[src/rtl/mips_pkg.sv]
// Shared MIPS constants and the IF/ID entry layout.
package mips_pkg;
    localparam int OPCODE_W = 6;
    localparam int REG_W    = 5;
    localparam int IMM_W    = 16;
    localparam int JADDR_W  = 26;

    localparam logic [OPCODE_W-1:0] OP_RTYPE = 6'h00;
    localparam logic [OPCODE_W-1:0] OP_J     = 6'h02;
    localparam logic [OPCODE_W-1:0] OP_JAL   = 6'h03;

    typedef struct packed {
        logic [31:0] instr;
        logic [31:0] pc_plus4;
    } if_id_entry_t;
endpackage

[src/rtl/pipe_skid_buffer.sv]
// Two-entry valid/ready register (main + skid) with registered in_ready and sync flush.
module pipe_skid_buffer #(
    parameter int WIDTH = 64
) (
    input  logic             clk,
    input  logic             reset,
    input  logic             flush,
    input  logic             in_valid,
    output logic             in_ready,
    input  logic [WIDTH-1:0] in_data,
    output logic             out_valid,
    input  logic             out_ready,
    output logic [WIDTH-1:0] out_data
);
    logic [WIDTH-1:0] main_q, skid_q;
    logic             main_vld, skid_vld, skid_vld_n;
    logic             accept, xfer, main_free;

    assign accept    = in_valid && in_ready;
    assign xfer      = main_vld && out_ready;
    assign main_free = !main_vld || xfer;

    // A free main slot always absorbs the skid, so the skid only stays or fills when main is stuck.
    always_comb begin
        skid_vld_n = skid_vld;
        if (main_free)
            skid_vld_n = 1'b0;
        else if (accept)
            skid_vld_n = 1'b1;
    end

    always_ff @(posedge clk or posedge reset) begin
        if (reset) begin
            main_q   <= '0;
            skid_q   <= '0;
            main_vld <= 1'b0;
            skid_vld <= 1'b0;
            in_ready <= 1'b1;
        end else if (flush) begin
            main_vld <= 1'b0;
            skid_vld <= 1'b0;
            in_ready <= 1'b1;
        end else begin
            if (main_free) begin
                if (skid_vld) begin
                    main_q   <= skid_q;
                    main_vld <= 1'b1;
                end else if (accept) begin
                    main_q   <= in_data;
                    main_vld <= 1'b1;
                end else begin
                    main_vld <= 1'b0;
                end
            end else if (accept) begin
                skid_q <= in_data;
            end
            skid_vld <= skid_vld_n;
            in_ready <= !skid_vld_n;
        end
    end

    assign out_valid = main_vld;
    assign out_data  = main_q;
endmodule

[src/rtl/if_id_stage.sv]
// IF/ID pipeline register: buffers fetched instr with PC+4 and presents decoded fields.
module if_id_stage
    import mips_pkg::*;
#(
    parameter logic [31:0] PC_INC = 32'd4
) (
    input  logic                clk,
    input  logic                reset,
    input  logic                flush,
    input  logic                in_valid,
    output logic                in_ready,
    input  logic [31:0]         in_instr,
    input  logic [31:0]         in_pc,
    output logic                out_valid,
    input  logic                out_ready,
    output logic [OPCODE_W-1:0] opcode,
    output logic [REG_W-1:0]    rs,
    output logic [REG_W-1:0]    rt,
    output logic [REG_W-1:0]    rd,
    output logic [REG_W-1:0]    shamt,
    output logic [5:0]          funct,
    output logic [IMM_W-1:0]    imm16,
    output logic [JADDR_W-1:0]  jaddr,
    output logic [31:0]         pc_plus4,
    output logic                is_rtype,
    output logic                is_jtype
);
    if_id_entry_t in_entry, out_entry;

    // Adder sits on the input side so decode sees a plain register output.
    assign in_entry.instr    = in_instr;
    assign in_entry.pc_plus4 = in_pc + PC_INC;

    pipe_skid_buffer #(.WIDTH($bits(if_id_entry_t))) u_buf (
        .clk       (clk),
        .reset     (reset),
        .flush     (flush),
        .in_valid  (in_valid),
        .in_ready  (in_ready),
        .in_data   (in_entry),
        .out_valid (out_valid),
        .out_ready (out_ready),
        .out_data  (out_entry)
    );

    assign opcode   = out_entry.instr[31:26];
    assign rs       = out_entry.instr[25:21];
    assign rt       = out_entry.instr[20:16];
    assign rd       = out_entry.instr[15:11];
    assign shamt    = out_entry.instr[10:6];
    assign funct    = out_entry.instr[5:0];
    assign imm16    = out_entry.instr[15:0];
    assign jaddr    = out_entry.instr[25:0];
    assign pc_plus4 = out_entry.pc_plus4;
    assign is_rtype = (opcode == OP_RTYPE);
    assign is_jtype = (opcode == OP_J) || (opcode == OP_JAL);
endmodule

[config.mk]
export PLATFORM = asap7
export DESIGN_NAME = if_id_stage
export DESIGN_NICKNAME = d
export VERILOG_FILES = /design/src/rtl/mips_pkg.sv /design/src/rtl/pipe_skid_buffer.sv /design/src/rtl/if_id_stage.sv
export SDC_FILE = /design/constraint.sdc
export NUM_CORES = 1
export LEC_CHECK = 0
export BUFFER_PORTS_ARGS = -buffer_cell BUFx2_ASAP7_75t_R
export CAP_MARGIN = 20
export CORE_UTILIZATION = 56
export CORNER = BC
export DETAILED_ROUTE_END_ITERATION = 6
export PLACE_DENSITY_LB_ADDON = 0.12
export SLEW_MARGIN = 5
export SYNTH_ARGS = -nofsm -noshare
export SYNTH_HDL_FRONTEND = slang
export SYNTH_HIERARCHICAL = 1
export SYNTH_MINIMUM_KEEP_SIZE = 0
export SYNTH_SLANG_ARGS = --single-unit
[constraint.sdc]
# times in ps, capacitances in fF
create_clock -name clk -period 460 [get_ports clk]
set_clock_uncertainty 20 [all_clocks]
set_input_delay 0 -clock clk [delete_from_list [all_inputs] [get_ports clk]]
set_output_delay 0 -clock clk [all_outputs]
set_load 2 [all_outputs]
**Yosys cells after proc, flatten, opt, wreduce, memory -nomap -nowiden**

Index checks and enable logic that the tools add are counted.

- Mux-type cells: 10
- Eq/ne operators: 2
- Bitwise gates (word level): 2
- $add $sub $neg: 1
- Reductions and logical operators: 11

Operator list:

| operator | count |
|---|---|
| $mux 64 | 2 |
| $add 32x3->32 const B | 1 |
| $eq 6x2->1 const B | 2 |
| $mux 1 | 8 |
| $logic_not 6->1 | 1 |
| $reduce_and 3->1 | 2 |
| $reduce_bool 2->1 | 2 |
| $logic_and 1x1->1 | 2 |
| $logic_not 1->1 | 2 |
| $logic_or 1x1->1 | 2 |
| $not 1->1 | 2 |

- Flip-flop bits (word level): 131
- Output and inout port bits: 110

**Longest topological paths before layout**

Gate-level depths: netlist of the first run.

- Depth after elaboration: 5
- Depth in mapped cells: 9

**By module**

Netlist of the first run, hierarchy kept.

Modules (own cells, without submodules):

| module | instances | area an instance (µm²) | seq. area each (µm²) | cells each |
|---|---|---|---|---|
| pipe_skid_buffer | 1 | 95.805 | 49.659 | 642 |
| if_id_stage | 1 | 13.370 | 0.000 | 125 |

**Worst setup path after synthesis of the first run**

No wires, ideal clock.

- Kind: input to register
- From: in in_pc[4]
- To: reg u_buf.main_q[23], in the netlist u_buf/out_data[23]
- Data required time: 424.7 ps
- Path slack: 255.6 ps
- Stages on the path: 9
- Data arrival time: 169.2 ps
- Library setup time: 15.3 ps
- Cells stage by stage: AND4x1 -> BUFx6f -> AND4x1 -> BUFx6f -> AND5x2 -> XOR2x1 -> NOR2x1 -> OR4x1 -> OAI21x1

RTL lines:

| element | line | RTL |
|---|---|---|
| from (decl) | if_id_stage.sv:13 | `input logic [31:0] in_pc,` |
| to (signal assigned) | pipe_skid_buffer.sv:46 | `main_q <= skid_q;` |
| to (signal assigned) | pipe_skid_buffer.sv:49 | `main_q <= in_data;` |
| to (decl) | pipe_skid_buffer.sv:15 | `logic [WIDTH-1:0] main_q, skid_q;` |

**Worst setup path after layout of the first run**

- From: reg u_buf.main_vld, in the netlist u_buf/out_valid
- To: reg u_buf.skid_q[1]

- Cells in the longest elaborated chain, start to end: 4
- Elaborated cells between the ends (all ways): 5

Ends and longest elaborated chain:

| element | line | RTL |
|---|---|---|
| from (decl) | pipe_skid_buffer.sv:16 | `logic main_vld, skid_vld, skid_vld_n;` |
| from (signal assigned) | pipe_skid_buffer.sv:36 | `main_vld <= 1'b0;` |
| from (signal assigned) | pipe_skid_buffer.sv:40 | `main_vld <= 1'b0;` |
| from (signal assigned) | pipe_skid_buffer.sv:47 | `main_vld <= 1'b1;` |
| $logic_not 1->1 / $logic_and 1x1->1 (equally long branches) | pipe_skid_buffer.sv:21, pipe_skid_buffer.sv:20 |  |
| $logic_or 1x1->1 (*) | pipe_skid_buffer.sv:21 | `assign main_free = !main_vld \|\| xfer;` |
| $not 1->1 (no source line) (*) | - |  |
| $reduce_and 3->1 (no source line) (*) | - |  |
| to (signal assigned) | pipe_skid_buffer.sv:55 | `skid_q <= in_data;` |
| to (decl) | pipe_skid_buffer.sv:15 |  |

Every way passes the cells marked *; elsewhere a longest branch is shown, timed or not.
A chain may end at the register's enable or synchronous reset.

==> out/summary.txt, run 1 <==
Status -> finished clean
Setup WS pre-CTS -> 170 ps
CP arrival -> 336 ps
WL M3 -> 1490 um
M4 usage -> 3.54%
Width of the die -> 16.0 um
Fraction of registers with async set/reset -> 100%
Drc violations -> 0
Max clock buf depth -> 2
Hold crit path type -> in -> reg
Layout area overhead -> 46.0%
CTS Sinks -> 131
Area contributors post-synth -> DFFASRHQNx1, OAI21x1, OA21x2
Peak supply drop -> 4.14 mV
RSZ-0062 raised after global routing -> no
Synth top area share -> 45.5%
DIE AREA -> 255 um^2
Synthesized instance count -> 767
Yosys warning count -> 33
Die Height -> 16.0 um
LEAKAGE -> 84.9 nW
Worst Slack Setup Final -> 150 ps
Grt ovf -> 0
M3 Usage GRT -> 23.6%
Dominant cell type by area after synthesis -> DFFASRHQNx1
Post-synth top flop -> DFFASRHQNx1
Drt total wl -> 2780 um
Setup violations, final -> 0
Drt pass-1 iters -> 4
Row count -> 51
FF+latch count, synth -> 131
Clk slew on worst S/H paths -> 13 ps
GR Util All Layers -> 11.7%
Setup TNS -> 0 ps
CTS Buf Count -> 17
Antenna-violating nets left -> 0
M2 Track Usage GR -> 26.5%
Final Hold Fails -> 0
Worst-margin pin slew -> 186 ps
Layout fillers -> 799
Period utilization -> 67.3%
Synth Area per Inst -> 0.142 um^2
Gp weighted congestion -> 0.573
Top Usage Layer GRT -> M2
Crit path required time -> 487 ps
Max transition margin -> 41.8%
Worst-Skew Late Latency -> 62 ps
Max-cap violations -> 0
Crit end category -> flip-flop
Reg2reg setup slack -> 150 ps
H-tree Lvls -> 4
Average routed wire per standard cell -> 1.79 um
Final Max Slew Viols -> 0
Nets@finish -> 1503
Hpwl dp -> 1500 um
Startpoint Class -> flip-flop
First-pass GRT wire length -> 3960 um
Number of vias per cell -> 6.33
Starting density of the core -> 56.9%
Minimum clock period -> 310 ps
Pin count of the biggest net entering global routing -> 75
Drt first-iter violations -> 216
Share of cells above drive strength 1 -> 55.7%
Register area -> 49.7 um^2
Worst hold slack -> 1.09 ps
Antenna Cells -> 0
Sequential element share of the synthesized area -> 45.5%
Number of global-route vias before repair -> 8305
M2 Wirelength -> 895 um
P per Cell Area -> 9930 mW/mm^2
Worst-path maximum fanout -> 74
Top Ports -> 179
M4 wire length -> 290 um
Mapped Area -> 109 um^2
CTS tree -> done
Port buffer count -> 178
Utilization after layout -> 83.1%
Maximum achievable frequency -> 3.23 GHz
Critical path class -> reg -> reg
CORE AREA -> 192 um^2
Root Driver -> BUFx4
Via count -> 9805
Multi-input gate area in the final layout -> 48.0 um^2
Count of cell types in the netlist -> 26
==> cell usage after synthesis, drive strengths merged, types with 11 or more instances <==
master and number:
DFFASRHQN 131, OAI21 65, AND2 68, NAND2 69
AND3 11, BUF 92, INV 74, NOR2 68
OA21 65, OR4 65, XOR2 23, AND4 17
==> what timing repair did <==
| item | 4_1_cts | 5_1_grt |
|---|---|---|
| hold buffers | 229 | 192 |
| endpoints found under the hold margin | 262 | 83 |
| setup buffers | 0 | 0 |
| gates resized for setup | 0 | 0 |
==> per-layer routing <==
metal  vias up  part of all wire [%]
M2        5252                    32
M6           0                     0
M7           -                     0
M3         761                    54
M5           0                   3.7
M1        3669                     -
M4         123                    10
==> report_power, final <==
group	switching, mW	internal (mW)
Combinational	0.238	0.300
Clock	0.201	0.241
Sequential	0.0811	0.522
Total	0.520	1.06
==> layout make-up <==
cell class,count,area share (%)
Clock buffer,19,2.30
Clock inverter,13,0.759
Inverter,74,2.08
Multi-Input combinational cell,469,30.1
Sequential cell,131,31.1
Tap cell,102,1.87
Tie cell,131,3.59
Timing Repair Buffer,610,28.2
==> worst paths after layout <==
path,to,startpoint,cells past startpoint
setup / recovery,u_buf/skid_q[1],u_buf/out_valid,6
hold reg to reg,u_buf/out_data[7],u_buf/out_data[7],1
min in group asynchronous,u_buf/skid_q[42],reset,8
max in group asynchronous,u_buf/skid_q[7],reset,9
setup reg to reg,u_buf/skid_q[1],u_buf/out_valid,6
hold / removal,u_buf/out_data[16],in_pc[16],8
==> per-stage QoR <==
stage | cells | power, mW | cell area, um^2
detailed placement | 1096 | 1.00 | 124
global route | 1549 | 1.62 | 159
CTS | 1357 | 1.51 | 145
finish | 1549 | 1.58 | 159
global placement | 1095 | 0.995 | 124
floorplan | 897 | 0.910 | 115
==> registers in the layout, summed over array words and instances, names as in the netlist <==
register	flops
u_buf/skid_q	64
u_buf/out_data	64
u_buf/out_valid	1
u_buf/in_ready	1
u_buf/skid_vld	1
==> worst max-delay path, cell delays in order (launching register included) <==
cell         delay (ps)
DFFASRHQNx1          47
OR3x1                26
OR3x4                70
BUFx3                56
NAND2x1              19
OA21x2               18
BUFx2                13
==> cell usage in the layout (no fill, tap or decap), types with 11 or more instances in the layout <==
cell type	instances
TIEHIx1	131
NOR2x1	67
OA21x2	65
OAI21x1	65
AND4x1	14
INVx1	71
AND2x2	68
NAND2x1	69
AND3x1	11
XOR2x2	16
DFFASRHQNx1	131
BUFx2	600
BUFx10	16
OR4x1	65
==> kinds of logic (layout without fill, tap and decap cells) <==
| family | count (synthesis) | in the layout | synth area share (%) |
|---|---|---|---|
| AOI/OAI and AO/OA | 132 | 132 | 13.2 |
| xor gates and xnor gates | 28 | 28 | 4.21 |
| buffers and inverters | 166 | 716 | 10.6 |
| DFF | 131 | 131 | 45.5 |
| other | 1 | 131 | 0.0401 |
| and+or+nand+nor | 309 | 309 | 26.4 |
No activity file was read; power rests on OpenSTA's default activity.
==> inputs of run 2 (changes only) <==
- CORE_UTILIZATION: 56 -> 51
- clock period: 460 -> 260 ps (I/O delays scaled with it)
==> run 2 against run 1 <==
  * Global-route usage down 0.96 points
  * Clock power up 70%
  * Die area up 8.6%
  * Register-to-register slack worse by 130 ps
  * First-iteration DRC count down 11%
  * Utilization down 5.7 points
  * Total power up 75%
  * Clock-buffer cell count down 2
==> out/summary.txt, run 2 (synthesis results as in run 1) <==
Utilization after layout -> 77.4%
Crit path required time -> 283 ps
# Post-CTS Setup Buffers -> 0
Die Height -> 16.6 um
Minimum clock period -> 249 ps
CORE AREA -> 209 um^2
Row count -> 53
Final Hold Fails -> 0
Comb power frac -> 34.4%
Max clock buf depth -> 2
Drt first-iter violations -> 192
Post-DP Area -> 125 um^2
Startpoint Class -> input port
P per Cell Area -> 17100 mW/mm^2
Port buffer count -> 178
CTS Buf Count -> 17
Root Driver -> BUFx4
M4 wire length -> 267 um
Final Max Slew Viols -> 0
Setup violations, final -> 0
Drc violations -> 0
Top sig layer -> M5
Status -> finished clean
Final instance area -> 161 um^2
Via count -> 9774
Number of global-route vias before repair -> 8270
RSZ-0062 raised after global routing -> no
Worst-margin pin slew -> 185 ps
H-tree Lvls -> 4
LEAKAGE -> 86.8 nW
Share of cells above drive strength 1 -> 56.2%
Drt total wl -> 2740 um
Hpwl dp -> 1570 um
Clk pwr share -> 27.2%
Setup TNS -> 0 ps
Worst-Skew Late Latency -> 62 ps
Max-cap violations -> 0
Average routed wire per standard cell -> 1.74 um
Pin count of the biggest net entering global routing -> 55
DIE AREA -> 277 um^2
Width of the die -> 16.6 um
Commonest cells after routing, fill and taps aside -> BUFx2, DFFASRHQNx1, TIEHIx1, INVx1, NAND2x1
Hold crit path type -> in -> reg
CTS tree -> done
Critical path class -> in -> reg
Pint -> 1.86 mW
Antenna-violating nets left -> 0
Sw power -> 0.909 mW
Grt ovf -> 0
Top Ports -> 179
Commonest non-fill, non-tap cell in the layout -> BUFx2
CP arrival -> 272 ps
M2 Wirelength -> 916 um
Maximum achievable frequency -> 4.02 GHz
WL M3 -> 1450 um
Crit end category -> flip-flop
Number of vias per cell -> 6.22
CTS Sinks -> 131
Layout area overhead -> 47.8%
Antenna Cells -> 0
GR Util All Layers -> 10.7%
Peak supply drop -> 7.79 mV
Starting density of the core -> 52.3%
Nets@finish -> 1522
Drt pass-1 iters -> 4
Period utilization -> 95.7%
Gp weighted congestion -> 0.575
Clk slew on worst S/H paths -> 12 ps
Max transition margin -> 42.3%
Reg power frac -> 38.4%
Worst-path maximum fanout -> 9
First-pass GRT wire length -> 3950 um
Switching Share -> 32.9%
-- run 2: cell count changes in the layout (fill, tap and decap cells not counted), sizes merged --
cell	change
BUF	+17
CKINVDC	+1
-- run 2: power by group through the flow --
stage,clock network [mW],logic [mW],registers [mW]
finish,0.751,0.952,1.06
global route,0.779,0.993,1.07
CTS,0.755,0.833,1.06
detailed placement,0,0.703,1.07
global placement,0,0.697,1.07
floorplan,0,0.546,1.06
-- run 2: through the flow --
stage               hold WS [ps]  worst slack, ps  total power, mW  cells
global route              -0.347             7.57             2.84   1571
global placement           -2.21             22.4             1.77   1111
finish                     0.827             11.1             2.76   1571
floorplan                  -15.1             55.6             1.60    897
CTS                        -57.1             28.9             2.65   1373
detailed placement         -1.98             20.9             1.77   1111
-- run 2: timing repair --
item / in CTS / in global routing
gates resized for setup: 0 / 0
hold endpoints to repair: 262 / 206
hold buffers: 231 / 198
-- run 2: worst paths after layout --
check / start / endpoint / slack, ps / depth (start not counted)
min in group asynchronous: reset / u_buf/out_data[14] / 12 / 9
max in group asynchronous: reset / u_buf/in_ready / 93 / 9
worst min-delay path: in_pc[26] / u_buf/out_data[26] / 0.8 / 8
worst min register to register: u_buf/out_data[8] / u_buf/out_data[8] / 18 / 1
worst max register to register: u_buf/out_valid / u_buf/skid_q[12] / 20 / 6
worst max-delay path: in_pc[2] / u_buf/out_data[23] / 11 / 14
-- run 2: worst max-delay path, stage by stage --
cell and delay, ps:
BUFx2 10, BUFx2 12, BUFx2 12, BUFx2 13
AND4x1 33, AND4x1 51, AND5x2 34, BUFx2 15
XOR2x1 15, BUFx2 14, BUFx2 14, NOR2x1 7
OR4x1 31, OAI21x1 7
-- run 2: per-layer routing --
metal / vias to the layer above / global-route usage, %
M1: 3705 / -
M2: 5246 / 23.9
M3: 695 / 21.6
M4: 128 / 3.60
M5: 0 / 3.38
M6: 0 / 0
M7: - / 0
-- run 2: cell type report --
| class | count | area [um^2] |
|---|---|---|
| flip-flops and latches | 131 | 49.7 |
| tie cells | 131 | 5.73 |
| well taps | 106 | 3.09 |
| multi-input cells | 469 | 48.0 |
| clock buffers | 17 | 3.37 |
| fillers | 973 | 47.2 |
| clock inverters | 14 | 1.47 |
| inverters | 74 | 3.31 |
| repair buffers | 629 | 46.8 |
==> inputs of run 3 (changes only) <==
- ABC_AREA: unset -> 1
- BUFFER_PORTS_ARGS: -buffer_cell BUFx2_ASAP7_75t_R -> unset
- CORE_UTILIZATION: 51 -> 58
- DONT_BUFFER_PORTS: unset -> 1
- SYNTH_HIERARCHICAL: 1 -> unset
- SYNTH_MINIMUM_KEEP_SIZE: 0 -> unset
==> run 3 against run 2 <==
  * The flow now finishes with violations (negative hold slack)
  * Clock power rose by 8.7%
  * Final cell count fell by 5.8%
  * Final area fell by 3.8%
  * Total power fell by 3.2%
  * Synthesized area rose by 3.3%
  * Global-route usage rose by 0.57 points
  * Die area fell by 8.1%
  * Critical path depth fell by 4
  * Non-clock buffer count fell by 152
  * Clock-buffer cell count rose by 6
  * Utilization rose by 3.9 points
  * Register-to-register slack got worse by 16 ps
==> out/summary.txt, run 3 <==
Reg power frac -> 39.1%
Sequential element share of the synthesized area -> 44.0%
Utilization after layout -> 81.3%
Drt first-iter violations -> 168
Port buffer count -> 0
M3 Usage GRT -> 23.7%
Crit path max-delay cell type -> DFFASRHQNx1
Drt pass-1 iters -> 4
Nets@finish -> 1434
Final Max Slew Viols -> 0
Pint -> 1.81 mW
Most used cell, CP -> BUFx2
Count of cell types in the netlist -> 31
Maximum achievable frequency -> 3.91 GHz
Number of vias per cell -> 6.33
Sw power -> 0.870 mW
Worst-path maximum fanout -> 33
CORE AREA -> 191 um^2
M2 Track Usage GR -> 24.9%
Post-DP Area -> 117 um^2
Average routed wire per standard cell -> 1.76 um
LEAKAGE -> 74.4 nW
CTS Buf Count -> 17
Layout area overhead -> 37.8%
Drc violations -> 0
Hpwl dp -> 1580 um
Minimum clock period -> 256 ps
Area contributors post-synth -> DFFASRHQNx1, NOR2x1, AO21x1
Switching Share -> 32.5%
Status -> complete, but fails checks
First-pass GRT wire length -> 3720 um
Crit end category -> flip-flop
CP max stage delay -> 45 ps
H-tree Lvls -> 4
P per Cell Area -> 17200 mW/mm^2
GR Util All Layers -> 11.3%
Drt total wl -> 2600 um
# Post-CTS Setup Buffers -> 0
Antenna Cells -> 0
Setup WS pre-CTS -> 35.4 ps
Width of the die -> 15.9 um
Crit path required time -> 285 ps
Via count -> 9372
Yosys warning count -> 1
Starting density of the core -> 59.0%
Final instance area -> 155 um^2
Fraction of registers with async set/reset -> 100%
M4 usage -> 3.96%
Critical path class -> reg -> reg
Top Ports -> 179
Startpoint Class -> flip-flop
Post-synth top flop -> DFFASRHQNx1
Failing checks -> negative hold slack
Number of global-route vias before repair -> 7787
Row count -> 51
Clk slew on worst S/H paths -> 13 ps
CTS tree -> done
Final Hold Fails -> 67
Worst-Skew Late Latency -> 61 ps
Top Usage Layer GRT -> M2
Commonest non-fill, non-tap cell in the layout -> BUFx2
Antenna-violating nets left -> 0
Clk pwr share -> 30.5%
Max clock buf depth -> 2
Synth top area share -> 44.0%
Mapped Area -> 113 um^2
Worst path cell trace -> INVx3, NAND2x2, BUFx2, AOI21x1, AND2x2, INVx5, BUFx6f, AOI211x1, BUFx2, AO21x1
DIE AREA -> 254 um^2
Max transition margin -> 40.5%
Reg2reg setup slack -> 4 ps
Grt ovf -> 0
Number of buffers and inverters on the critical path -> 5
Worst-margin pin slew -> 190 ps
Worst Slack Setup Final -> 4.42 ps
CTS Sinks -> 131
Setup TNS -> 0 ps
Comb power frac -> 30.5%
Max-cap violations -> 0
Synthesized instance count -> 825
Hold crit path type -> in -> reg
Peak supply drop -> 6.71 mV
Root Driver -> BUFx4
Synth Area per Inst -> 0.137 um^2
Pin count of the biggest net entering global routing -> 49
Commonest cells after routing, fill and taps aside -> BUFx2, NOR2x1, AO21x1, DFFASRHQNx1, TIEHIx1
Dominant cell type by area after synthesis -> DFFASRHQNx1
Share of cells above drive strength 1 -> 39.3%
Worst hold slack -> -42.6 ps
Leading cell types by count after synthesis -> NOR2x1, AO21x1, DFFASRHQNx1
Most common cell in the netlist -> NOR2x1
Layout fillers -> 833
Gp weighted congestion -> 0.539
Setup violations, final -> 0
Period utilization -> 98.3%
FF+latch count, synth -> 131
CP delay by family, top -> buffers and inverters
Die Height -> 15.9 um
CP arrival -> 281 ps
## run 3: cell count changes in the layout (fill, tap and decap cells not counted), moves of 13 or more
cell      delta
OAI22x1     +14
BUFx2      -150
NOR2x1      +87
AND2x2      -61
OA21x2      -64
OAI21x1     -35
INVx1       +29
AO21x1     +134
AOI211x1    +29
OR4x1       -65
AND4x1      -13
## run 3: final timing paths
path	startpoint	to	cells after the start
hold reg to reg	u_buf.out_data[3]	u_buf.out_data[3]	1
setup / recovery	u_buf.in_ready	u_buf.out_data[57]	10
min in group asynchronous	reset	u_buf.out_data[37]	7
hold / removal	in_instr[23]	u_buf.skid_q[55]	4
max in group asynchronous	reset	u_buf.skid_q[30]	8
setup reg to reg	u_buf.in_ready	u_buf.out_data[57]	10
## run 3: worst min-delay path, stage by stage
cell and delay (ps):
BUFx2 10, BUFx2 12, BUFx2 14, AO21x1 15
## run 3: repair_timing
action | CTS | global route
endpoints found under the hold margin | 262 | 129
hold buffers | 207 | 249
resized for setup | 0 | 2
endpoints found under the setup margin | 0 | 6
## run 3: cells by family (layout without fill, tap and decap cells)
group,after synthesis,in the layout,share of synthesized area [%]
simple gates,263,263,21.6
other cells,1,131,0.0388
xor+xnor,16,16,2.28
buf+inv,190,613,10.5
flops,131,131,44.0
compound gates,224,224,21.5
## run 3: through the flow
step / instances / hold WS [ps] / total power [mW]
after global placement: 992 / -16.7 / 1.59
after floorplan: 955 / -17.1 / 1.59
after CTS: 1231 / -68.1 / 2.51
after global routing: 1480 / -45.1 / 2.75
final: 1480 / -42.6 / 2.68
after detailed placement: 992 / -16.7 / 1.60
## run 3: metal layers
layer  vias to the layer above  routed length [um]
M1                        3541                   -
M2                        5038                 846
M3                         676                1390
M4                         117                 293
M5                           0                  69
M6                           0                   0
M7                           -                   0
## run 3: area by class of cell
type | instances | area, um^2 | area share, %
inverters | 104 | 4.69 | 3.02
well taps | 102 | 2.97 | 1.91
clock buffers | 23 | 4.37 | 2.82
clock inverters | 9 | 1.04 | 0.666
repair buffers | 477 | 35.6 | 22.9
multi-input cells | 503 | 51.2 | 33.0
tie cells | 131 | 5.73 | 3.69
flip-flops and latches | 131 | 49.7 | 32.0
## run 3: power by group through the flow
stage	clock, mW	combinational, mW	sequential [mW]
after detailed placement	0	0.544	1.05
final	0.816	0.815	1.04
after global routing	0.842	0.852	1.05
after global placement	0	0.537	1.05
after floorplan	0	0.554	1.04
after CTS	0.818	0.648	1.04
